Note: the PDK is modified. The flow below ran on IHP SG13G2 with a modified .lib file, in which the cells' delays, pin capacitances and power were randomly rescaled. The results are therefore not those of the original IHP SG13G2. The other PDK files (.lef, .gds, wire RC) are unchanged.

--- src/rtl/fifo_wr_arbiter.sv ---
// Round-robin write arbiter sharing one FIFO write port among NREQ producers, with bursts of up to BURST_LEN beats.
// Define FIFO_ARB_STATS_EN to add the saturating wr_beats / full_stalls counters.
module fifo_wr_arbiter #(
  parameter int NREQ      = 4,
  parameter int DW        = 8,
  parameter int BURST_LEN = 4
) (
  input  logic              clk,
  input  logic              rst_,
  input  logic [NREQ-1:0]    req_valid,
  input  logic [NREQ*DW-1:0] req_data,
  output logic [NREQ-1:0]    req_ready,
  input  logic              fifo_full,
  output logic              fifo_wrtEn,
  output logic [DW-1:0]     fifo_wrtData,
  output logic [2:0]        grant_id,
  output logic              busy
`ifdef FIFO_ARB_STATS_EN
  ,
  output logic [15:0]       wr_beats,
  output logic [15:0]       full_stalls
`endif
);

  // Handshake: a beat transfers on a rising edge where req_valid[i] & req_ready[i];
  // the producer holds valid and data stable until that edge.
  typedef enum logic {IDLE, BURST} state_e;

  localparam logic [NREQ-1:0] ONE = NREQ'(1);

  state_e     state_q, state_d;
  logic [2:0] rr_ptr_q, rr_ptr_d;
  logic [2:0] owner_q, owner_d;
  logic [4:0] beat_cnt_q, beat_cnt_d;

  logic       any_valid;
  logic [2:0] sel;
  logic       owner_valid;

  function automatic logic [2:0] next_idx(input logic [2:0] i);
    return (int'(i) == NREQ - 1) ? 3'd0 : i + 3'd1;
  endfunction

  // Scan from the highest offset down so the closest valid requester to rr_ptr wins.
  always_comb begin
    any_valid = 1'b0;
    sel       = 3'd0;
    for (int k = NREQ - 1; k >= 0; k--) begin
      if (req_valid[(int'(rr_ptr_q) + k) % NREQ]) begin
        any_valid = 1'b1;
        sel       = 3'((int'(rr_ptr_q) + k) % NREQ);
      end
    end
  end

  assign owner_valid = |(req_valid & (ONE << owner_q));

  always_comb begin
    req_ready = '0;
    grant_id  = 3'd0;
    if (rst_) begin
      if (state_q == BURST) begin
        req_ready = fifo_full ? '0 : (ONE << owner_q);
        grant_id  = owner_q;
      end else if (any_valid && !fifo_full) begin
        req_ready = ONE << sel;
        grant_id  = sel;
      end
    end
  end

  assign busy         = rst_ && (state_q == BURST);
  assign fifo_wrtEn   = |(req_valid & req_ready);
  assign fifo_wrtData = req_data[int'(grant_id)*DW +: DW];

  always_comb begin
    state_d    = state_q;
    rr_ptr_d   = rr_ptr_q;
    owner_d    = owner_q;
    beat_cnt_d = beat_cnt_q;
    case (state_q)
      IDLE: begin
        if (any_valid && !fifo_full) begin
          if (BURST_LEN > 1) begin
            state_d    = BURST;
            owner_d    = sel;
            beat_cnt_d = 5'd1;
          end else begin
            rr_ptr_d = next_idx(sel);
          end
        end
      end
      BURST: begin
        // A dropped valid releases the port without a write; a full FIFO just holds.
        if (!owner_valid) begin
          state_d    = IDLE;
          rr_ptr_d   = next_idx(owner_q);
          beat_cnt_d = 5'd0;
        end else if (!fifo_full) begin
          if (int'(beat_cnt_q) + 1 == BURST_LEN) begin
            state_d    = IDLE;
            rr_ptr_d   = next_idx(owner_q);
            beat_cnt_d = 5'd0;
          end else begin
            beat_cnt_d = beat_cnt_q + 5'd1;
          end
        end
      end
      default: state_d = IDLE;
    endcase
  end

  always_ff @(posedge clk) begin
    if (!rst_) begin
      state_q    <= IDLE;
      rr_ptr_q   <= 3'd0;
      owner_q    <= 3'd0;
      beat_cnt_q <= 5'd0;
    end else begin
      state_q    <= state_d;
      rr_ptr_q   <= rr_ptr_d;
      owner_q    <= owner_d;
      beat_cnt_q <= beat_cnt_d;
    end
  end

`ifdef FIFO_ARB_STATS_EN
  logic [15:0] wr_beats_q, full_stalls_q;
  logic        eligible_valid;

  assign eligible_valid = (state_q == BURST) ? owner_valid : any_valid;

  always_ff @(posedge clk) begin
    if (!rst_) begin
      wr_beats_q    <= 16'd0;
      full_stalls_q <= 16'd0;
    end else begin
      if (fifo_wrtEn && wr_beats_q != 16'hFFFF) wr_beats_q <= wr_beats_q + 16'd1;
      if (eligible_valid && fifo_full && full_stalls_q != 16'hFFFF)
        full_stalls_q <= full_stalls_q + 16'd1;
    end
  end

  assign wr_beats    = wr_beats_q;
  assign full_stalls = full_stalls_q;
`endif

endmodule

--- config.mk ---
export PLATFORM = ihp-sg13g2
export DESIGN_NAME = fifo_wr_arbiter
export DESIGN_NICKNAME = d
export VERILOG_FILES = /design/src/rtl/fifo_wr_arbiter.sv
export SDC_FILE = /design/constraint.sdc
export NUM_CORES = 1
export LEC_CHECK = 0
export ABC_AREA = 1
export BUFFER_PORTS_ARGS = -buffer_cell sg13g2_buf_4
export CAP_MARGIN = 20
export CORE_UTILIZATION = 52
export CTS_CLUSTER_SIZE = 5
export DETAILED_ROUTE_END_ITERATION = 8
export LIB_FILES = /design/modified/sg13g2_stdcell_typ_1p20V_25C.lib
export PLACE_DENSITY = 0.9
export SETUP_SLACK_MARGIN = 0.4
export SLEW_MARGIN = 20
export SYNTH_ARGS = -nofsm -noshare
export SYNTH_HDL_FRONTEND = slang
export SYNTH_SLANG_ARGS = --single-unit
--- constraint.sdc ---
create_clock -name clk -period 1 [get_ports clk]
set_input_delay 0.05 -clock clk [delete_from_list [all_inputs] [get_ports clk]]
set_output_delay 0.05 -clock clk [all_outputs]
set_load 0.05 [all_outputs]
--- ihp-sg13g2_excerpts/config.mk ---
# From ihp-sg13g2/config.mk (excerpt)
# A value set with ?= is a default, which the design's own settings replace.
export DONT_USE_CELLS += \
sg13g2_lgcp_1 \
sg13g2_sighold \
sg13g2_slgcp_1 \
sg13g2_dfrbp_2
export CORE_MARGIN ?= 17.5
export PLACE_DENSITY ?= 0.65
export MIN_ROUTING_LAYER    ?= Metal2
export MAX_ROUTING_LAYER    ?= Metal5
--- ihp-sg13g2_excerpts/tech.lef ---
# From ihp-sg13g2/lef/sg13g2_tech.lef (excerpt)
LAYER Metal1
  TYPE ROUTING ;
  DIRECTION HORIZONTAL ;
  PITCH 0.42 ;
  WIDTH 0.16 ;
END Metal1
LAYER Metal2
  TYPE ROUTING ;
  DIRECTION VERTICAL ;
  PITCH 0.48 ;
  WIDTH 0.20 ;
END Metal2
LAYER Metal3
  TYPE ROUTING ;
  DIRECTION HORIZONTAL ;
  PITCH 0.42 ;
  WIDTH 0.20 ;
END Metal3
LAYER Metal4
  TYPE ROUTING ;
  DIRECTION VERTICAL ;
  PITCH 0.48 ;
  WIDTH 0.20 ;
END Metal4
LAYER Metal5
  TYPE ROUTING ;
  DIRECTION HORIZONTAL ;
  PITCH 0.42 ;
  WIDTH 0.20 ;
END Metal5
# From ihp-sg13g2/lef/sg13g2_stdcell.lef (excerpt)
SITE CoreSite
  CLASS CORE ;
  SIZE 0.48 BY 3.78 ;
END CoreSite
--- ihp-sg13g2_excerpts/setRC.tcl ---
# From ihp-sg13g2/setRC.tcl (excerpt)
# kohm/um and pF/um, for estimates until the routed wires are extracted.
set_layer_rc -layer Metal2 -resistance 2.53519E-03 -capacitance 1.69121E-04
set_layer_rc -layer Metal3 -resistance 1.54329E-03 -capacitance 1.82832E-04
set_layer_rc -layer Metal4 -resistance 6.31424E-04 -capacitance 1.66454E-04
set_layer_rc -layer Metal5 -resistance 6.84051E-04 -capacitance 8.57431E-05
set_wire_rc -signal -resistance 2.07259E-03 -capacitance 1.73072E-04
set_wire_rc -clock -resistance 2.48603E-03 -capacitance 1.44812E-04
--- ihp-sg13g2_excerpts/modified/cells.lib ---
/* modified .lib: these are not the original PDK's values */
/* An excerpt, not the whole library; the values are the modified ones that the flow read. It holds,
   for a selection of cell families, the type with the most total area after synthesis of run 1.
   Some cells of the worst setup path after layout of run 1 are included. Delay tables are given for
   some arcs of that path, cut to the rows and columns near its slews and loads. The other tables
   are samples, cut to their first index points. Everything else is left out. */
/* /design/modified/sg13g2_stdcell_typ_1p20V_25C.lib (modified) */
library (sg13g2_stdcell_typ_1p20V_25C) {
  delay_model : table_lookup;
  capacitive_load_unit (1,pf);
  leakage_power_unit : "1pW";
  time_unit : "1ns";
  voltage_unit : "1V";
  nom_voltage : 1.2;
  power_lut_template (POWER_7x7ds1) {
    variable_1 : input_transition_time;
    variable_2 : total_output_net_capacitance;
  }
  lu_table_template (TIMING_DELAY_7x7ds1) {
    variable_1 : input_net_transition;
    variable_2 : total_output_net_capacitance;
  }
  power_lut_template (passive_POWER_7x1ds1) {
    variable_1 : input_transition_time;
  }
  cell (sg13g2_a21o_1) {
    area : 12.7008;
    cell_leakage_power : 148.798;
    pin (X) {
      direction : "output";
      function : "((A1*A2)+B1)";
      timing () {
        related_pin : "A1";
        timing_sense : positive_unate;
        timing_type : combinational;
        cell_rise (TIMING_DELAY_7x7ds1) {
          index_1 ("0.0186, 0.0966, 0.174");
          index_2 ("0.001, 0.0234");
          values ( \
            "0.0638073, 0.119653", \
            "0.092148, 0.148093", \
            "0.112233, 0.169065" \
          );
        }
      }
    }
    pin (A1) {
      direction : "input";
      capacitance : 0.00277193;
      rise_capacitance : 0.00276418;
      fall_capacitance : 0.00277969;
    }
    pin (A2) {
      direction : "input";
      capacitance : 0.00286349;
      rise_capacitance : 0.00290842;
      fall_capacitance : 0.00281855;
    }
    pin (B1) {
      direction : "input";
      capacitance : 0.00268426;
      rise_capacitance : 0.00274988;
      fall_capacitance : 0.00261866;
    }
  }
  cell (sg13g2_and3_1) {
    area : 12.7008;
    cell_leakage_power : 214.127;
    pin (X) {
      direction : "output";
      function : "(A*B*C)";
      timing () {
        related_pin : "A";
        timing_sense : positive_unate;
        timing_type : combinational;
        cell_rise (TIMING_DELAY_7x7ds1) {
          index_1 ("0.0186, 0.0966, 0.174");
          index_2 ("0.001, 0.0234");
          values ( \
            "0.0827084, 0.152267", \
            "0.111964, 0.181993", \
            "0.133261, 0.204702" \
          );
        }
      }
    }
    pin (A) {
      direction : "input";
      capacitance : 0.00256108;
      rise_capacitance : 0.00255389;
      fall_capacitance : 0.00256826;
    }
    pin (B) {
      direction : "input";
      capacitance : 0.00253955;
      rise_capacitance : 0.0025821;
      fall_capacitance : 0.00249701;
    }
    pin (C) {
      direction : "input";
      capacitance : 0.0025477;
      rise_capacitance : 0.00260238;
      fall_capacitance : 0.00249303;
    }
  }
  cell (sg13g2_buf_16) {
    area : 45.36;
    cell_leakage_power : 1939.55;
    pin (X) {
      direction : "output";
      function : "A";
    }
    pin (A) {
      direction : "input";
      capacitance : 0.0168794;
      rise_capacitance : 0.0171624;
      fall_capacitance : 0.0165964;
    }
  }
  cell (sg13g2_buf_8) {
    area : 23.5872;
    pin (X) {
      direction : "output";
      function : "A";
      timing () {
        related_pin : "A";
        timing_sense : positive_unate;
        timing_type : combinational;
        cell_rise (TIMING_DELAY_7x7ds1) {
          index_1 ("0.0186, 0.0966");
          index_2 ("0.001, 0.1872");
          values ( \
            "0.0324048, 0.0746524", \
            "0.0543335, 0.0972631" \
          );
        }
      }
    }
    pin (A) {
      direction : "input";
      capacitance : 0.00848012;
      rise_capacitance : 0.00862176;
      fall_capacitance : 0.00833849;
    }
  }
  cell (sg13g2_dfrbpq_1) {
    area : 48.9888;
    cell_leakage_power : 668.776;
    pin (Q) {
      direction : "output";
      function : "IQ";
    }
    pin (CLK) {
      direction : "input";
      capacitance : 0.00299125;
      rise_capacitance : 0.0032069;
      fall_capacitance : 0.00273967;
      internal_power () {
        rise_power (passive_POWER_7x1ds1) {
          index_1 ("0.0186, 0.0966");
          values ( \
            "0.0108259, 0.0104473" \
          );
        }
      }
    }
    pin (D) {
      direction : "input";
      capacitance : 0.00153319;
      rise_capacitance : 0.00152229;
      fall_capacitance : 0.0015441;
    }
    pin (RESET_B) {
      direction : "input";
      capacitance : 0.00549359;
      rise_capacitance : 0.00550432;
      fall_capacitance : 0.00548465;
    }
    ff (IQ,IQN) {
      clear : "RESET_B'";
      clocked_on : "CLK";
      next_state : "D";
    }
  }
  cell (sg13g2_dfrbpq_2) {
    area : 50.8032;
    pin (Q) {
      direction : "output";
      function : "IQ";
      timing () {
        related_pin : "CLK";
        timing_sense : non_unate;
        timing_type : rising_edge;
        cell_rise (TIMING_DELAY_7x7ds1) {
          index_1 ("0.0186, 0.0966, 0.174");
          index_2 ("0.001, 0.0468, 0.078");
          values ( \
            "0.0988126, 0.141155, 0.166854", \
            "0.120967, 0.163303, 0.188983", \
            "0.136122, 0.178449, 0.204105" \
          );
        }
      }
    }
    pin (CLK) {
      direction : "input";
      capacitance : 0.00300138;
      rise_capacitance : 0.0032174;
      fall_capacitance : 0.00274937;
    }
    pin (D) {
      direction : "input";
      capacitance : 0.00153714;
      rise_capacitance : 0.0015264;
      fall_capacitance : 0.0015479;
    }
    pin (RESET_B) {
      direction : "input";
      capacitance : 0.00554118;
      rise_capacitance : 0.00555237;
      fall_capacitance : 0.00553186;
    }
    ff (IQ,IQN) {
      clear : "RESET_B'";
      clocked_on : "CLK";
      next_state : "D";
    }
  }
  cell (sg13g2_inv_1) {
    area : 5.4432;
    cell_leakage_power : 105.215;
    pin (Y) {
      direction : "output";
      function : "!(A)";
      internal_power () {
        related_pin : "A";
        rise_power (POWER_7x7ds1) {
          index_1 ("0.0186, 0.0966, 0.174");
          index_2 ("0.001, 0.0234");
          values ( \
            "0.00122988, 0.00158155", \
            "0.00122952, 0.00138579", \
            "0.00137813, 0.00134067" \
          );
        }
      }
    }
    pin (A) {
      direction : "input";
      capacitance : 0.00321154;
      rise_capacitance : 0.0032695;
      fall_capacitance : 0.0031536;
    }
  }
  cell (sg13g2_inv_8) {
    area : 18.144;
    pin (Y) {
      direction : "output";
      function : "!(A)";
      timing () {
        related_pin : "A";
        timing_sense : negative_unate;
        timing_type : combinational;
        cell_fall (TIMING_DELAY_7x7ds1) {
          index_1 ("0.0186, 0.0966, 0.174");
          index_2 ("0.001, 0.1872, 0.312");
          values ( \
            "0.0124309, 0.0564052, 0.0835739", \
            "0.0242461, 0.0919511, 0.121617", \
            "0.0302014, 0.118429, 0.153312" \
          );
        }
      }
    }
    pin (A) {
      direction : "input";
      capacitance : 0.0251448;
      rise_capacitance : 0.0255944;
      fall_capacitance : 0.0246952;
    }
  }
  cell (sg13g2_nand2_1) {
    area : 7.2576;
    cell_leakage_power : 123.493;
    pin (Y) {
      direction : "output";
      function : "!(A*B)";
      internal_power () {
        related_pin : "B";
        rise_power (POWER_7x7ds1) {
          index_1 ("0.0186, 0.0966");
          index_2 ("0.001, 0.0234, 0.039");
          values ( \
            "0.00126598, 0.00136173, 0.00134571", \
            "0.00116697, 0.00127338, 0.00127676" \
          );
        }
      }
    }
    pin (A) {
      direction : "input";
      capacitance : 0.00331882;
      rise_capacitance : 0.00336679;
      fall_capacitance : 0.00327085;
    }
    pin (B) {
      direction : "input";
      capacitance : 0.00342484;
      rise_capacitance : 0.00356043;
      fall_capacitance : 0.00328923;
    }
  }
  cell (sg13g2_nand2_2) {
    area : 10.8864;
    pin (Y) {
      direction : "output";
      function : "!(A*B)";
      timing () {
        related_pin : "B";
        timing_sense : negative_unate;
        timing_type : combinational;
        cell_rise (TIMING_DELAY_7x7ds1) {
          index_1 ("0.0186, 0.0966");
          index_2 ("0.001, 0.0468");
          values ( \
            "0.0147676, 0.0541948", \
            "0.0292636, 0.0801024" \
          );
        }
      }
    }
    pin (A) {
      direction : "input";
      capacitance : 0.00643036;
      rise_capacitance : 0.00653685;
      fall_capacitance : 0.00632388;
    }
    pin (B) {
      direction : "input";
      capacitance : 0.0065701;
      rise_capacitance : 0.00684516;
      fall_capacitance : 0.00629504;
    }
  }
  cell (sg13g2_nor2_1) {
    area : 7.2576;
    cell_leakage_power : 92.0451;
    pin (Y) {
      direction : "output";
      function : "!(A+B)";
    }
    pin (A) {
      direction : "input";
      capacitance : 0.00246295;
      rise_capacitance : 0.00243987;
      fall_capacitance : 0.00248604;
    }
    pin (B) {
      direction : "input";
      capacitance : 0.00236444;
      rise_capacitance : 0.00242414;
      fall_capacitance : 0.00230473;
    }
  }
  cell (sg13g2_nor2_2) {
    area : 10.8864;
    pin (Y) {
      direction : "output";
      function : "!(A+B)";
      timing () {
        related_pin : "B";
        timing_sense : negative_unate;
        timing_type : combinational;
        cell_rise (TIMING_DELAY_7x7ds1) {
          index_1 ("0.0186, 0.0966, 0.174");
          index_2 ("0.001, 0.0234");
          values ( \
            "0.0310609, 0.0993172", \
            "0.0515849, 0.133242", \
            "0.062146, 0.161613" \
          );
        }
      }
    }
    pin (A) {
      direction : "input";
      capacitance : 0.00470069;
      rise_capacitance : 0.00466366;
      fall_capacitance : 0.00473772;
    }
    pin (B) {
      direction : "input";
      capacitance : 0.0045395;
      rise_capacitance : 0.00465841;
      fall_capacitance : 0.00442058;
    }
  }
  cell (sg13g2_o21ai_1) {
    area : 9.072;
    cell_leakage_power : 120.308;
    pin (Y) {
      direction : "output";
      function : "!((A1+A2)*B1)";
      timing () {
        related_pin : "A1";
        timing_sense : negative_unate;
        timing_type : combinational;
        cell_rise (TIMING_DELAY_7x7ds1) {
          index_1 ("0.0186, 0.0966, 0.174");
          index_2 ("0.001, 0.0234");
          values ( \
            "0.0387681, 0.129704", \
            "0.055302, 0.148499", \
            "0.0660527, 0.164584" \
          );
        }
      }
    }
    pin (A1) {
      direction : "input";
      capacitance : 0.00337155;
      rise_capacitance : 0.00346418;
      fall_capacitance : 0.00327892;
    }
    pin (A2) {
      direction : "input";
      capacitance : 0.0033406;
      rise_capacitance : 0.00352754;
      fall_capacitance : 0.00315366;
    }
    pin (B1) {
      direction : "input";
      capacitance : 0.00320963;
      rise_capacitance : 0.00329962;
      fall_capacitance : 0.00311964;
    }
  }
  cell (sg13g2_or2_1) {
    area : 9.072;
    cell_leakage_power : 153.959;
    pin (X) {
      direction : "output";
      function : "(A+B)";
      timing () {
        related_pin : "A";
        timing_sense : positive_unate;
        timing_type : combinational;
        cell_rise (TIMING_DELAY_7x7ds1) {
          index_1 ("0.0186, 0.0966, 0.174");
          index_2 ("0.001, 0.0234");
          values ( \
            "0.038893, 0.0844153", \
            "0.064536, 0.110419", \
            "0.0810729, 0.127556" \
          );
        }
      }
    }
    pin (A) {
      direction : "input";
      capacitance : 0.00241938;
      rise_capacitance : 0.00241011;
      fall_capacitance : 0.00242863;
    }
    pin (B) {
      direction : "input";
      capacitance : 0.00225118;
      rise_capacitance : 0.00230198;
      fall_capacitance : 0.00220036;
    }
  }
  cell (sg13g2_tiehi) {
    area : 7.2576;
    cell_leakage_power : 84.1958;
    pin (L_HI) {
      direction : "output";
      function : "1";
    }
  }
  cell (sg13g2_xnor2_1) {
    area : 14.5152;
    cell_leakage_power : 161.657;
    pin (Y) {
      direction : "output";
      function : "!(A^B)";
      timing () {
        related_pin : "A";
        timing_sense : non_unate;
        timing_type : combinational;
        cell_rise (TIMING_DELAY_7x7ds1) {
          index_1 ("0.0186, 0.0966, 0.174");
          index_2 ("0.001, 0.0234, 0.039");
          values ( \
            "0.0299179, 0.102528, 0.151991", \
            "0.0450658, 0.120221, 0.169883", \
            "0.054476, 0.135502, 0.185594" \
          );
        }
      }
    }
    pin (A) {
      direction : "input";
      capacitance : 0.00550935;
      rise_capacitance : 0.00554188;
      fall_capacitance : 0.00547683;
    }
    pin (B) {
      direction : "input";
      capacitance : 0.00498654;
      rise_capacitance : 0.00500742;
      fall_capacitance : 0.00496567;
    }
  }
}
(results with the modified .lib)
======== Cells and area after synthesis of run 1, for the excerpt's cell types ========
instances and area
  library cell                   count  area of all instances (µm²)
  dfrbpq_1                       10     489.9
  nand2_1                        51     370.1
  nand2_2                        16     174.2
  inv_1                          29     157.9
  o21ai_1                        12     108.9
  buf_16                         1      45.4
  xnor2_1                        2      29.0
  buf_8                          1      23.6
  nor2_1                         3      21.8
  inv_8                          1      18.1
  a21o_1                         1      12.7
  and3_1                         1      12.7
  nor2_2                         1      10.9
  or2_1                          1      9.1
  tiehi                          1      7.3
  types not in the excerpt (13)  89     923.5
  total                          220    2,415.0

======== Cell delays on the worst setup path of the routed design of run 1 ========
Extracted parasitics: loads include the wires, and delays are computed at the effective capacitance, not at the whole load.
start of the path
  kind .................................... register to output
  clock arrival at the launching flip-flop .. 0.0956 ns
arc by arc
  library cell  pins      transitions   wire delay to the input (ns)  slew at the input (ns)  fanout  load (pF)  cell delay (ns)  arrival at the output (ns)
  dfrbpq_2      CLK -> Q  rise -> rise  0.0000                        0.0411                  3       0.0196     0.1224           0.2180
  buf_8         A -> X    rise -> rise  0.0002                        0.0308                  1       0.0265     0.0415           0.2596
  inv_8         A -> Y    rise -> fall  0.0003                        0.0154                  5       0.0349     0.0196           0.2796
  nand2_2       A -> Y    fall -> rise  0.0003                        0.0144                  1       0.0096     0.0189           0.2988
  nand2_2       B -> Y    rise -> fall  0.0001                        0.0186                  3       0.0218     0.0471           0.3460
  nor2_2        B -> Y    fall -> rise  0.0003                        0.0441                  2       0.0144     0.0813           0.4276
  inv_1         A -> Y    rise -> fall  0.0002                        0.0779                  2       0.0130     0.0572           0.4850
  nand2_1       B -> Y    fall -> rise  0.0002                        0.0442                  1       0.0041     0.0267           0.5119
  nand2_1       A -> Y    rise -> fall  0.0000                        0.0206                  1       0.0103     0.0420           0.5539
  nand2_2       B -> Y    fall -> rise  0.0001                        0.0410                  2       0.0125     0.0296           0.5836
  nand2_2       A -> Y    rise -> fall  0.0001                        0.0246                  4       0.0231     0.0470           0.6307
  nand2_2       A -> Y    fall -> rise  0.0006                        0.0478                  3       0.0329     0.0476           0.6789
  buf_8         A -> X    rise -> rise  0.0005                        0.0518                  8       0.0500     0.0527           0.7321
  buf_2         A -> X    rise -> rise  0.0004                        0.0220                  1       0.0151     0.0459           0.7784
  nand2b_2      B -> Y    rise -> fall  0.0003                        0.0238                  1       0.0076     0.0262           0.8050
  nand3_1       A -> Y    fall -> rise  0.0001                        0.0225                  1       0.0093     0.0305           0.8355
  nand2_2       B -> Y    rise -> fall  0.0001                        0.0346                  1       0.0125     0.0383           0.8739
  buf_8         A -> X    fall -> fall  0.0002                        0.0293                  1       0.0554     0.0502           0.9243
at the end point
  arrival ................................. 0.9253 ns
  data required time ...................... 0.9500 ns
  slack ................................... 0.0247 ns

(results with the modified .lib)
==> results_dict.tcl, run 1 <==
set metrics [dict create \
    area.sequential_um2 495.3 \
    initial_standard_cell_utilization_of_the_core_pct 55.53 \
    synth_seq_area_share_pct 20.29 \
    criticalPathCategory "register to primary output" \
    drive_above_1_share_pct 44.62 \
    gr-usage-all-layers_pct 9.700 \
    first_global_vias 1792 \
    post_cts_hold_buffer_count 0 \
    tritoncts_clock_tree "built" \
    core_area_um2 4349 \
    grt_max_degree 9 \
    post_synth.cell_area_avg_um2 10.98 \
    die_height_um 103.2 \
    p_total_mw 1.872 \
    io_buffers 54 \
    post-dp-hpwl_um 4902 \
    fp.dieW_um 103.2 \
    capture_point_of_the_worst_reg_to_reg_path "beat_cnt_q[3]" \
    synth.top_cell.area_share_pct 20.29 \
    vias 1999 \
    path_depth 17 \
    path_max_fanout 8 \
    worst_clock_skew_ns 0.0004436 \
    number_of_max_fanout_violations_in_the_final_report 0 \
    rsz0062_at_grt "yes" \
    netlist_area_um2 2415 \
    flow.area_growth_from_synthesis_pct 61.68 \
    synthTopCellsByArea "sg13g2_dfrbpq_1 (20%), sg13g2_nand2_1 (15%), sg13g2_nand3_1 (14%), sg13g2_nand3b_1 (8.4%), sg13g2_nand2_2 (7.2%)" \
    floorplan.die_area_um2 10640 \
    cts.sinks 10 \
    crit_path_cell_trace "buf_8 > inv_8 > nand2_2 > nand2_2 > nor2_2 > inv_1 > nand2_1 > nand2_1 > nand2_2 > nand2_2 > nand2_2 > buf_8 > buf_2 > nand2b_2 > nand3_1 > nand2_2 > buf_8" \
    register_to_register_setup_slack_ns 0.15 \
    cts-root-to-sink-buffers 2 \
    timing.rr.start "rr_ptr_q[0]" \
    power.density_nw_per_um2 479.4 \
    timing.critical_path.from "rr_ptr_q[0]" \
    grt_overflow_total 0 \
    detailed_place.area_um2 3282 \
    finalWirelength_um 8539 \
    path_delay_family "simple AND/OR/NAND/NOR gates" \
    netlist_instances 220 \
    critical_path_required_ns 0.95 \
    timing.critical_path.mode_cell "sg13g2_nand2_2" \
    cp_data_arrival_time_ns 0.93 \
    hold_violations 0 \
    grt_first_pass_wirelength_um 11640 \
    maxSlewHeadroom_pct 91.90 \
    ys_types 28 \
    drtIter0Drc 289 \
    vdd.ir_drop.worst_uv 9727 \
    power_frac_comb_pct 57.6 \
    layout_min_cycle_time_ns 0.9753 \
    multiInputGateArea_um2 1680 \
    timing.hold.worst.class "primary input to register" \
    p_leak_nw 111.5 \
    finalSetupViolations 0 \
    netSwitchingFraction_pct 37.43 \
    rr_worst_depth 16 \
    n_tap_cell 0 \
    drv.max_cap_violation_count 0 \
    io-pin-count 56 \
    clkSlewWorstSetupHoldPaths_ns 0.04 \
    maxClockFrequency_ghz 1.025 \
    drcViolationCount 0 \
    postSynth.topFlopCell "sg13g2_dfrbpq_1" \
    antenna_cells 0 \
    critical-path-max-stage-delay_ns 0.12 \
    clk-insertion-delay-late_ns 0.10 \
    pwr-share-seq_pct 32.1 \
    rows 17 \
    worstMarginPinSlew_ns 0.2030 \
    setup.worst_path.end_class "primary output" \
    fillerInstances 121 \
    postSynthRegisterBits 10 \
    yosys_warning_count 1 \
    run_status "completed" \
    clock_tree.htree_level_count 1 \
    switchingPower_mw 0.7005 \
    crit_end "fifo_wrtData[3]" \
    detail_route.first_pass.iterations 4 \
    viasPerCell 6.151 \
    finalInstanceArea_um2 3905 \
    cell_accounting_for_the_most_synthesized_area "sg13g2_dfrbpq_1" \
    fin_worst_hold_slack_ns 0.07571 \
    numCtsBuffers 3 \
    initial_antenna_violation_count 0 \
    cp.buffers_inverters 6 \
    gpl.final_weighted_congestion 0.5838 \
    clkPwrFrac_pct 10.3 \
    postRouteAntennaNets 0 \
    cp_slowest_cell "sg13g2_dfrbpq_2" \
    fin_crit_sh_pct 97.53 \
    start_kind "register" \
    cts_root_buf "sg13g2_buf_2" \
    routed_wire_length_per_instance_um 26.27 \
    internal-power_mw 1.171 \
    finish.net_count 365 \
    slew_violations 0 \
]
==> cells by family (layout without fill, tap and decap cells) <==
| family | count (synthesis) | in the layout | synth area share (%) |
|---|---|---|---|
| and+or+nand+nor | 149 | 149 | 58.08 |
| buffers and inverters | 42 | 138 | 13.82 |
| DFF | 10 | 10 | 20.29 |
| xor gates and xnor gates | 3 | 3 | 1.803 |
| other | 2 | 11 | 0.6011 |
| AOI/OAI and AO/OA | 14 | 14 | 5.409 |
==> worst reg2reg max path, stage delays in order (launching register included) <==
cell and delay (ns):
sg13g2_dfrbpq_2 0.12, sg13g2_buf_8 0.04, sg13g2_inv_8 0.02, sg13g2_nand2_2 0.02, sg13g2_nand2_2 0.05, sg13g2_nor2_2 0.08
sg13g2_nand2_2 0.04, sg13g2_buf_1 0.04, sg13g2_buf_2 0.04, sg13g2_nand2_1 0.03, sg13g2_nand2_2 0.03, sg13g2_o21ai_1 0.04
sg13g2_inv_1 0.06, sg13g2_nand3_1 0.04, sg13g2_nand2b_1 0.04, sg13g2_nand3_1 0.05, sg13g2_inv_1 0.04
==> synth_stat cells, types with 3 or more instances <==
cell / n
sg13g2_nand2b_2: 9
sg13g2_inv_1: 29
sg13g2_nand3b_1: 16
sg13g2_nand3_1: 36
sg13g2_nand2_2: 16
sg13g2_nand2b_1: 11
sg13g2_nor2_1: 3
sg13g2_buf_1: 3
sg13g2_nand2_1: 51
sg13g2_dfrbpq_1: 10
sg13g2_nand4_1: 4
sg13g2_o21ai_1: 12
sg13g2_inv_2: 3
==> how the worst min path moves through the flow <==
| stage | start | endpoint | cells past startpoint |
|---|---|---|---|
| floorplan | rst_ | beat_cnt_q[4] | 3 |
| global placement | rst_ | owner_q[0] | 3 |
| detailed placement | rst_ | owner_q[0] | 3 |
| CTS | rst_ | owner_q[0] | 3 |
| global route | rst_ | owner_q[0] | 3 |
| finish | rst_ | owner_q[0] | 3 |
==> sequential cells by signal, indices dropped and copies added, names as in the netlist <==
signal and count:
owner_q 2, rr_ptr_q 2, beat_cnt_q 5, state_q 1
==> per-stage QoR <==
stage	std cells	worst slack, ns	utilization, %	setup TNS [ns]
after CTS	312	0.1095	85.77	0
after global routing	325	-0.03792	89.78	-0.08398
after detailed placement	285	0.09000	75.47	0
after floorplan	229	0.1016	-	0
final	325	0.02466	89.78	0
after global placement	285	0.1048	75.47	0
==> what timing repair did <==
item,4_1_cts,5_1_grt
setup buffers,23,13
gates resized for setup,31,20
setup endpoints to repair,25,25
pin swaps,25,19
==> power by group through the flow <==
stage | sequential, mW | combinational (mW) | clock, mW
final | 0.601 | 1.08 | 0.193
after global routing | 0.602 | 1.15 | 0.213
after CTS | 0.598 | 0.967 | 0.191
after detailed placement | 0.610 | 0.741 | 0
after global placement | 0.610 | 0.734 | 0
after floorplan | 0.600 | 0.494 | 0
==> layout by cell type, fill, tap and decap left out <==
| cell type | instances |
|---|---|
| sg13g2_xor2_1 | 1 |
| sg13g2_inv_2 | 7 |
| sg13g2_buf_1 | 25 |
| sg13g2_or2_1 | 1 |
| sg13g2_inv_4 | 2 |
| sg13g2_nor2_2 | 1 |
| sg13g2_xnor2_1 | 2 |
| sg13g2_inv_1 | 25 |
| sg13g2_tiehi | 10 |
| sg13g2_buf_8 | 21 |
| sg13g2_nand3b_1 | 16 |
| sg13g2_a21oi_2 | 1 |
| sg13g2_nand2b_1 | 11 |
| sg13g2_tielo | 1 |
| sg13g2_nand4_1 | 4 |
| sg13g2_nor2_1 | 3 |
| sg13g2_nand2_2 | 43 |
| sg13g2_o21ai_1 | 12 |
| sg13g2_and3_1 | 1 |
| sg13g2_buf_4 | 42 |
| sg13g2_dfrbpq_2 | 3 |
| sg13g2_nand3_1 | 36 |
| sg13g2_inv_8 | 1 |
| sg13g2_nand2b_2 | 9 |
| sg13g2_nand2_1 | 24 |
| sg13g2_a21o_1 | 1 |
| sg13g2_dfrbpq_1 | 7 |
| sg13g2_buf_2 | 15 |
==> cell type report <==
cell class / instances / area share, %
clock buffer: 4 / 0.8829
inverter: 35 / 5.809
multi-input combinational: 166 / 43.03
sequential: 10 / 12.69
tie: 11 / 2.045
timing repair buffer: 99 / 35.55
==> routing by layer <==
metal   global-route usage (%)  vias up  wire length [um]  share of wire, %
Metal1                       -      908                 -                 -
Metal2                   26.18      899              3830                45
Metal3                   13.72      187              3399                40
Metal4                  0.6890        5              1273                15
Metal5                       0        -                35              0.41
(Power assumes the default switching activity.)
==> inputs of run 2 (changes only) <==
Settings changed: CELL_PAD_IN_SITES_DETAIL_PLACEMENT from default to 1, CELL_PAD_IN_SITES_GLOBAL_PLACEMENT from default to 2, CORE_UTILIZATION 52 to 28, PLACE_DENSITY 0.9 to 0.88.
(results with the modified .lib)
==> run 2 against run 1 <==
  * Register-to-register slack better by 0.09 ns
  * Global-route usage is 3.6 points lower
  * Critical path depth is 3 higher
  * Core utilization is 42 points lower
  * Die area is 54% higher
  * First-iteration DRC count is 72% lower
  * Sequential cell count stayed put
  * Combinational power hardly changed
  * Power is 2.8% higher
  * Via count is 15% lower
==> results_dict.tcl, run 2 (same netlist as run 1, synthesis figures left out) <==
set metrics [dict create \
    start_kind "register" \
    hold_violations 0 \
    drcViolationCount 0 \
    vias 1706 \
    finalSetupViolations 0 \
    worst_clock_skew_ns 0.002425 \
    grt_first_pass_wirelength_um 11340 \
    global_route.usage.metal4_pct 0 \
    pwr-share-seq_pct 31.6 \
    power.density_nw_per_um2 477.9 \
    netSwitchingFraction_pct 34.38 \
    grt_use_metal3_pct 8.889 \
    grt_overflow_total 0 \
    internal-power_mw 1.263 \
    clk-insertion-delay-late_ns 0.10 \
    cts_root_buf "sg13g2_buf_4" \
    fp.dieW_um 127.9 \
    io_buffers 54 \
    fin_worst_hold_slack_ns 0.05865 \
    grt_max_degree 9 \
    most_common_library_cell_in_the_layout_ignoring_fill_and_taps "sg13g2_buf_4" \
    tritoncts_clock_tree "built" \
    flow.area_growth_from_synthesis_pct 66.79 \
    number_of_max_fanout_violations_in_the_final_report 0 \
    post_cts_hold_buffer_count 0 \
    maxClockFrequency_ghz 1.017 \
    power_frac_comb_pct 55.5 \
    grt_util_metal2_pct 16.56 \
    antenna_cells 0 \
    maxSlewHeadroom_pct 92.27 \
    clkPwrFrac_pct 12.9 \
    slew_violations 0 \
    core_area_um2 8361 \
    timing.rr.start "rr_ptr_q[0]" \
    finalInstanceArea_um2 4028 \
    initial_standard_cell_utilization_of_the_core_pct 28.88 \
    clkSlewWorstSetupHoldPaths_ns 0.03 \
    layout_min_cycle_time_ns 0.9835 \
    critical_path_required_ns 0.95 \
    rsz0062_at_grt "yes" \
    vdd.ir_drop.worst_uv 4890 \
    drv.max_cap_violation_count 0 \
    n_tap_cell 0 \
    drtIter0Drc 80 \
    min_from "rst_" \
    finish.net_count 378 \
    floorplan.die_area_um2 16350 \
    initial_antenna_violation_count 0 \
    setup.worst_path.end_class "primary output" \
    postRouteAntennaNets 0 \
    register_to_register_setup_slack_ns 0.24 \
    largest_register_ffs 5 \
    gr-usage-all-layers_pct 6.129 \
    worstHoldEndpoint "rr_ptr_q[0]" \
    rows 24 \
    detailed_place.area_um2 3311 \
    detail_route.first_pass.iterations 4 \
    run_status "completed" \
    clock_tree.htree_level_count 1 \
    capture_point_of_the_worst_reg_to_reg_path "beat_cnt_q[2]" \
    post-dp-hpwl_um 5534 \
    placed_cells 289 \
    largest_register "beat_cnt_q" \
    p_leak_nw 388.0 \
    cts-root-to-sink-buffers 2 \
    final_core_utilization_pct 48.18 \
    finalWirelength_um 7472 \
    finish.cell_count_without_fillers 338 \
    routed_wire_length_per_instance_um 22.11 \
    path_max_fanout 8 \
    rr_worst_depth 14 \
    first_global_vias 1863 \
    io-pin-count 56 \
    timing.hold.worst.class "primary input to register" \
    viasPerCell 5.047 \
    hold_depth 3 \
    criticalPathCategory "register to primary output" \
    die_height_um 127.9 \
    gpl.final_weighted_congestion 0.5452 \
    worstMarginPinSlew_ns 0.1938 \
    fin_crit_sh_pct 98.35 \
    numCtsBuffers 3 \
    busiest_layer_in_global_routing "Metal2" \
    reg.largest.list "beat_cnt_q: 5 flops, owner_q: 2 flops, rr_ptr_q: 2 flops" \
    switchingPower_mw 0.6618 \
    cts.sinks 10 \
    final_cell_mix "sg13g2_buf_4 (45), sg13g2_nand2_2 (37), sg13g2_nand3_1 (36)" \
    cp_data_arrival_time_ns 0.93 \
    drive_above_1_share_pct 43.49 \
]
run 2: worst max path at each step:
stage           startpoint              end  slack, ns  cells after the start
6_report       rr_ptr_q[0]       fifo_wrtEn       0.02                     20
3_3_place_gp   rr_ptr_q[0]  fifo_wrtData[1]       0.07                     13
3_5_place_dp   rr_ptr_q[0]  fifo_wrtData[1]       0.06                     15
4_1_cts        rr_ptr_q[0]       fifo_wrtEn       0.03                     20
5_1_grt        rr_ptr_q[0]       fifo_wrtEn      -0.06                     20
2_1_floorplan  rr_ptr_q[0]       fifo_wrtEn       0.10                     15
run 2: final cells by class:
class,count,area [um^2]
timing repair buffer,112,1510
inverter,35,235.9
fill,638,4333
sequential,10,495.3
multi-input combinational,166,1657
tie,11,79.83
clock buffer,4,50.80
run 2: per-layer routing:
metal / wire [um] / up-vias
Metal2: 4705 / 766
Metal3: 2740 / 8
Metal1: - / 932
Metal5: 0 / -
Metal4: 26 / 0
run 2: through the flow:
stage	total power, mW	setup TNS [ns]	setup WS [ns]
final	1.925	0	0.01654
after global routing	2.028	-0.4187	-0.06266
after CTS	1.762	0	0.03123
after detailed placement	1.373	0	0.05517
after global placement	1.366	0	0.06570
after floorplan	1.094	0	0.1016
run 2: power groups by stage:
stage | clock (mW) | combinational [mW] | sequential (mW)
2_1_floorplan | 0 | 0.494 | 0.600
3_3_place_gp | 0 | 0.753 | 0.613
3_5_place_dp | 0 | 0.759 | 0.614
4_1_cts | 0.258 | 0.895 | 0.609
5_1_grt | 0.272 | 1.14 | 0.613
6_report | 0.248 | 1.07 | 0.609
run 2: repair_timing:
action / in CTS / in global routing
resized for setup: 26 / 33
pin swaps: 19 / 26
setup buffers: 31 / 14
endpoints found under the hold margin: 0 / 0
setup endpoints to repair: 25 / 25
run 2: critical path, stage by stage (launching register included):
cell	delay (ns)
sg13g2_dfrbpq_2	0.15
sg13g2_inv_8	0.03
sg13g2_nand2_2	0.02
sg13g2_nand2_2	0.03
sg13g2_nor2_2	0.09
sg13g2_nand2_2	0.04
sg13g2_nand4_1	0.02
sg13g2_buf_2	0.04
sg13g2_buf_2	0.04
sg13g2_buf_2	0.04
sg13g2_buf_2	0.04
sg13g2_buf_1	0.03
sg13g2_buf_2	0.04
sg13g2_nor2_2	0.02
sg13g2_nand2_1	0.03
sg13g2_nand2_2	0.03
sg13g2_nand2_2	0.02
sg13g2_nand2_2	0.02
sg13g2_inv_2	0.02
sg13g2_nand2_2	0.03
sg13g2_buf_8	0.05
==> inputs of run 3 (changes only) <==
Settings changed: ABC_AREA 1 to default.
(results with the modified .lib)
==> run 3 against run 2 <==
  * Clock skew rose by 0.00096 ns
  * Routed wire length fell by 21%
  * Core utilization rose by 2.9 points
  * Critical path depth fell by 13
  * Critical endpoint is now fifo_wrtData[2]
  * Highest routed layer unchanged
==> results_dict.tcl, run 3 <==
set metrics [dict create \
    cell_accounting_for_the_most_synthesized_area "sg13g2_dfrbpq_1" \
    path_max_fanout 6 \
    io_buffers 54 \
    numCtsBuffers 3 \
    netSwitchingFraction_pct 25.57 \
    hold_violations 0 \
    yosys.area_share.simple_pct 25.56 \
    maxSlewHeadroom_pct 94.45 \
    initial_antenna_violation_count 0 \
    pwr-share-seq_pct 42.3 \
    rows 20 \
    post-dp-hpwl_um 4518 \
    power.density_nw_per_um2 445.1 \
    switchingPower_mw 0.3459 \
    number_of_max_fanout_violations_in_the_final_report 0 \
    vias 1163 \
    rr_worst_depth 5 \
    capture_point_of_the_worst_reg_to_reg_path "rr_ptr_q[1]" \
    yosys-top-cells-count "sg13g2_o21ai_1 (13), sg13g2_nand2_1 (11), sg13g2_dfrbpq_1 (10)" \
    io-pin-count 56 \
    most_common_library_cell_in_the_layout_ignoring_fill_and_taps "sg13g2_buf_4" \
    n_tap_cell 0 \
    clkSlewWorstSetupHoldPaths_ns 0.03 \
    critical_path_required_ns 0.95 \
    worstMarginPinSlew_ns 0.1392 \
    grt_max_degree 9 \
    cts_root_buf "sg13g2_buf_4" \
    synth.mux.area_fraction_pct 21.46 \
    postSynth.topFlopCell "sg13g2_dfrbpq_1" \
    finalSetupViolations 0 \
    cts-root-to-sink-buffers 2 \
    postSynthRegisterBits 10 \
    reg.largest.list "beat_cnt_q: 5 flops, owner_q: 2 flops, rr_ptr_q: 2 flops" \
    drive_above_1_share_pct 48.53 \
    final_cell_mix "sg13g2_buf_4 (52), sg13g2_buf_1 (16), sg13g2_o21ai_1 (13)" \
    cp_data_arrival_time_ns 0.79 \
    finish.net_count 244 \
    synthTopCellsByArea "sg13g2_dfrbpq_1 (28%), sg13g2_mux4_1 (19%), sg13g2_o21ai_1 (6.7%), sg13g2_a21oi_1 (4.6%), sg13g2_nand2_1 (4.5%)" \
    internal-power_mw 1.007 \
    p_leak_nw 266.9 \
    vdd.ir_drop.worst_uv 3964 \
    layout_min_cycle_time_ns 0.8352 \
    ys_types 31 \
    post_synthesis_xor_xnor_area_fraction_pct 1.643 \
    netlist_instances 114 \
    grt_overflow_total 0 \
    synth_seq_area_share_pct 27.72 \
    p_total_mw 1.353 \
    run_status "completed" \
    criticalPathCategory "register to primary output" \
    post_synth.cell_area_avg_um2 15.50 \
    setup.worst_path.end_class "primary output" \
    start_kind "register" \
    yosys_warning_count 1 \
    worstHoldEndpoint "beat_cnt_q[4]" \
    cts.sinks 10 \
    clk-insertion-delay-late_ns 0.10 \
    drcViolationCount 0 \
    yosysMostFrequentCell "sg13g2_o21ai_1" \
    clock_tree.htree_level_count 1 \
    synth-compound-area-share_pct 14.99 \
    slew_violations 0 \
    first_global_vias 1201 \
    fin_crit_sh_pct 83.52 \
    clkPwrFrac_pct 18.5 \
    grt_first_pass_wirelength_um 8200 \
    drtIter0Drc 58 \
    maxClockFrequency_ghz 1.197 \
    drv.max_cap_violation_count 0 \
    viasPerCell 5.701 \
    finalWirelength_um 5903 \
    initial_standard_cell_utilization_of_the_core_pct 29.70 \
    hold_depth 3 \
    die_height_um 114.4 \
    synth_comb_area_leader "simple AND/OR/NAND/NOR gates" \
    fp.dieW_um 114.4 \
    worst_clock_skew_ns 0.003388 \
    core_area_um2 5951 \
    largest_register "beat_cnt_q" \
    gr-usage-all-layers_pct 5.621 \
    postRouteAntennaNets 0 \
    power_frac_comb_pct 39.3 \
    register_to_register_setup_slack_ns 0.33 \
    flow.area_growth_from_synthesis_pct 71.97 \
    tritoncts_clock_tree "built" \
    timing.hold.worst.class "primary input to register" \
    gpl.final_weighted_congestion 0.4899 \
    detail_route.first_pass.iterations 4 \
    routed_wire_length_per_instance_um 28.94 \
    setup_tns_after_final_layout_ns 0 \
    post_cts_hold_buffer_count 0 \
    rsz0062_at_grt "yes" \
    timing.rr.start "owner_q[1]" \
    floorplan.die_area_um2 13100 \
    min_from "rst_" \
    synth.top_cell.area_share_pct 27.72 \
    netlist_area_um2 1767 \
    largest_register_ffs 5 \
    antenna_cells 0 \
]
run 3: cell count changes after synthesis, sizes merged, moves of 16 or more:
cell	change
nand3b	-16
nand2b	-17
inv	-28
nand2	-56
nand3	-32
run 3: how the worst max path moves through the flow:
stage | start | endpoint | slack (ns) | depth (start not counted)
CTS | rr_ptr_q[1] | fifo_wrtData[2] | 0.18 | 7
global route | state_q | fifo_wrtData[2] | 0.13 | 7
global placement | state_q | fifo_wrtData[1] | 0.17 | 7
finish | state_q | fifo_wrtData[2] | 0.16 | 7
floorplan | state_q | fifo_wrtData[0] | 0.24 | 6
detailed placement | state_q | fifo_wrtData[6] | 0.14 | 7
run 3: power by group through the flow:
stage	clock (mW)	combinational [mW]	sequential [mW]
after detailed placement	0	0.417	0.576
after floorplan	0	0.236	0.572
after global routing	0.275	0.560	0.573
after global placement	0	0.413	0.576
final	0.250	0.531	0.572
after CTS	0.256	0.476	0.570
run 3: metrics by stage:
stage / utilization (%) / hold WS [ns] / setup slack [ns] / instance area (um^2) / cells
6_report: 51.07 / 0.06955 / 0.1648 / 3039 / 204
5_1_grt: 51.07 / 0.07514 / 0.1299 / 3039 / 204
4_1_cts: 48.54 / 0.07060 / 0.1793 / 2889 / 199
3_5_place_dp: 43.11 / 0.1715 / 0.1384 / 2566 / 176
3_3_place_gp: 43.11 / 0.1737 / 0.1667 / 2566 / 176
2_1_floorplan: - / 0.1556 / 0.2426 / 1853 / 123
run 3: logic make-up (layout without fill, tap and decap cells):
group,count (synthesis),count (layout)
muxes,11,11
buffers and inverters,12,93
DFF,10,10
and+or+nand+nor,50,50
AOI/OAI and AO/OA,27,27
xor gates and xnor gates,2,2
other,2,11
run 3: routing by layer:
layer	global-route usage, %	part of all wire, %	wire length (um)	vias to the layer above
Metal1	-	-	-	600
Metal2	14.14	50	2969	536
Metal3	8.950	47	2773	27
Metal4	0	2.7	160	0
Metal5	0	0	0	-
run 3: critical path: stages (launching register included):
cell	delay, ns
sg13g2_dfrbpq_2	0.11
sg13g2_nor2_2	0.06
sg13g2_nand2_1	0.05
sg13g2_or4_1	0.16
sg13g2_nand2_2	0.04
sg13g2_buf_8	0.05
sg13g2_mux4_1	0.17
sg13g2_buf_8	0.05
run 3: cell type report:
type / count / area (um^2)
Fill cell: 418 / 2912
Multi-Input combinational cell: 90 / 1203
Timing Repair Buffer: 82 / 1158
Sequential cell: 10 / 499.0
Tie cell: 11 / 79.83
Clock buffer: 4 / 50.80
Inverter: 7 / 48.99
run 3: timing repair:
action                                  CTS  global route
hold endpoints to repair                  0             0
pin swaps                                13            14
setup buffers                            19             5
gates resized for setup                  23            19
endpoints found under the setup margin   24            25
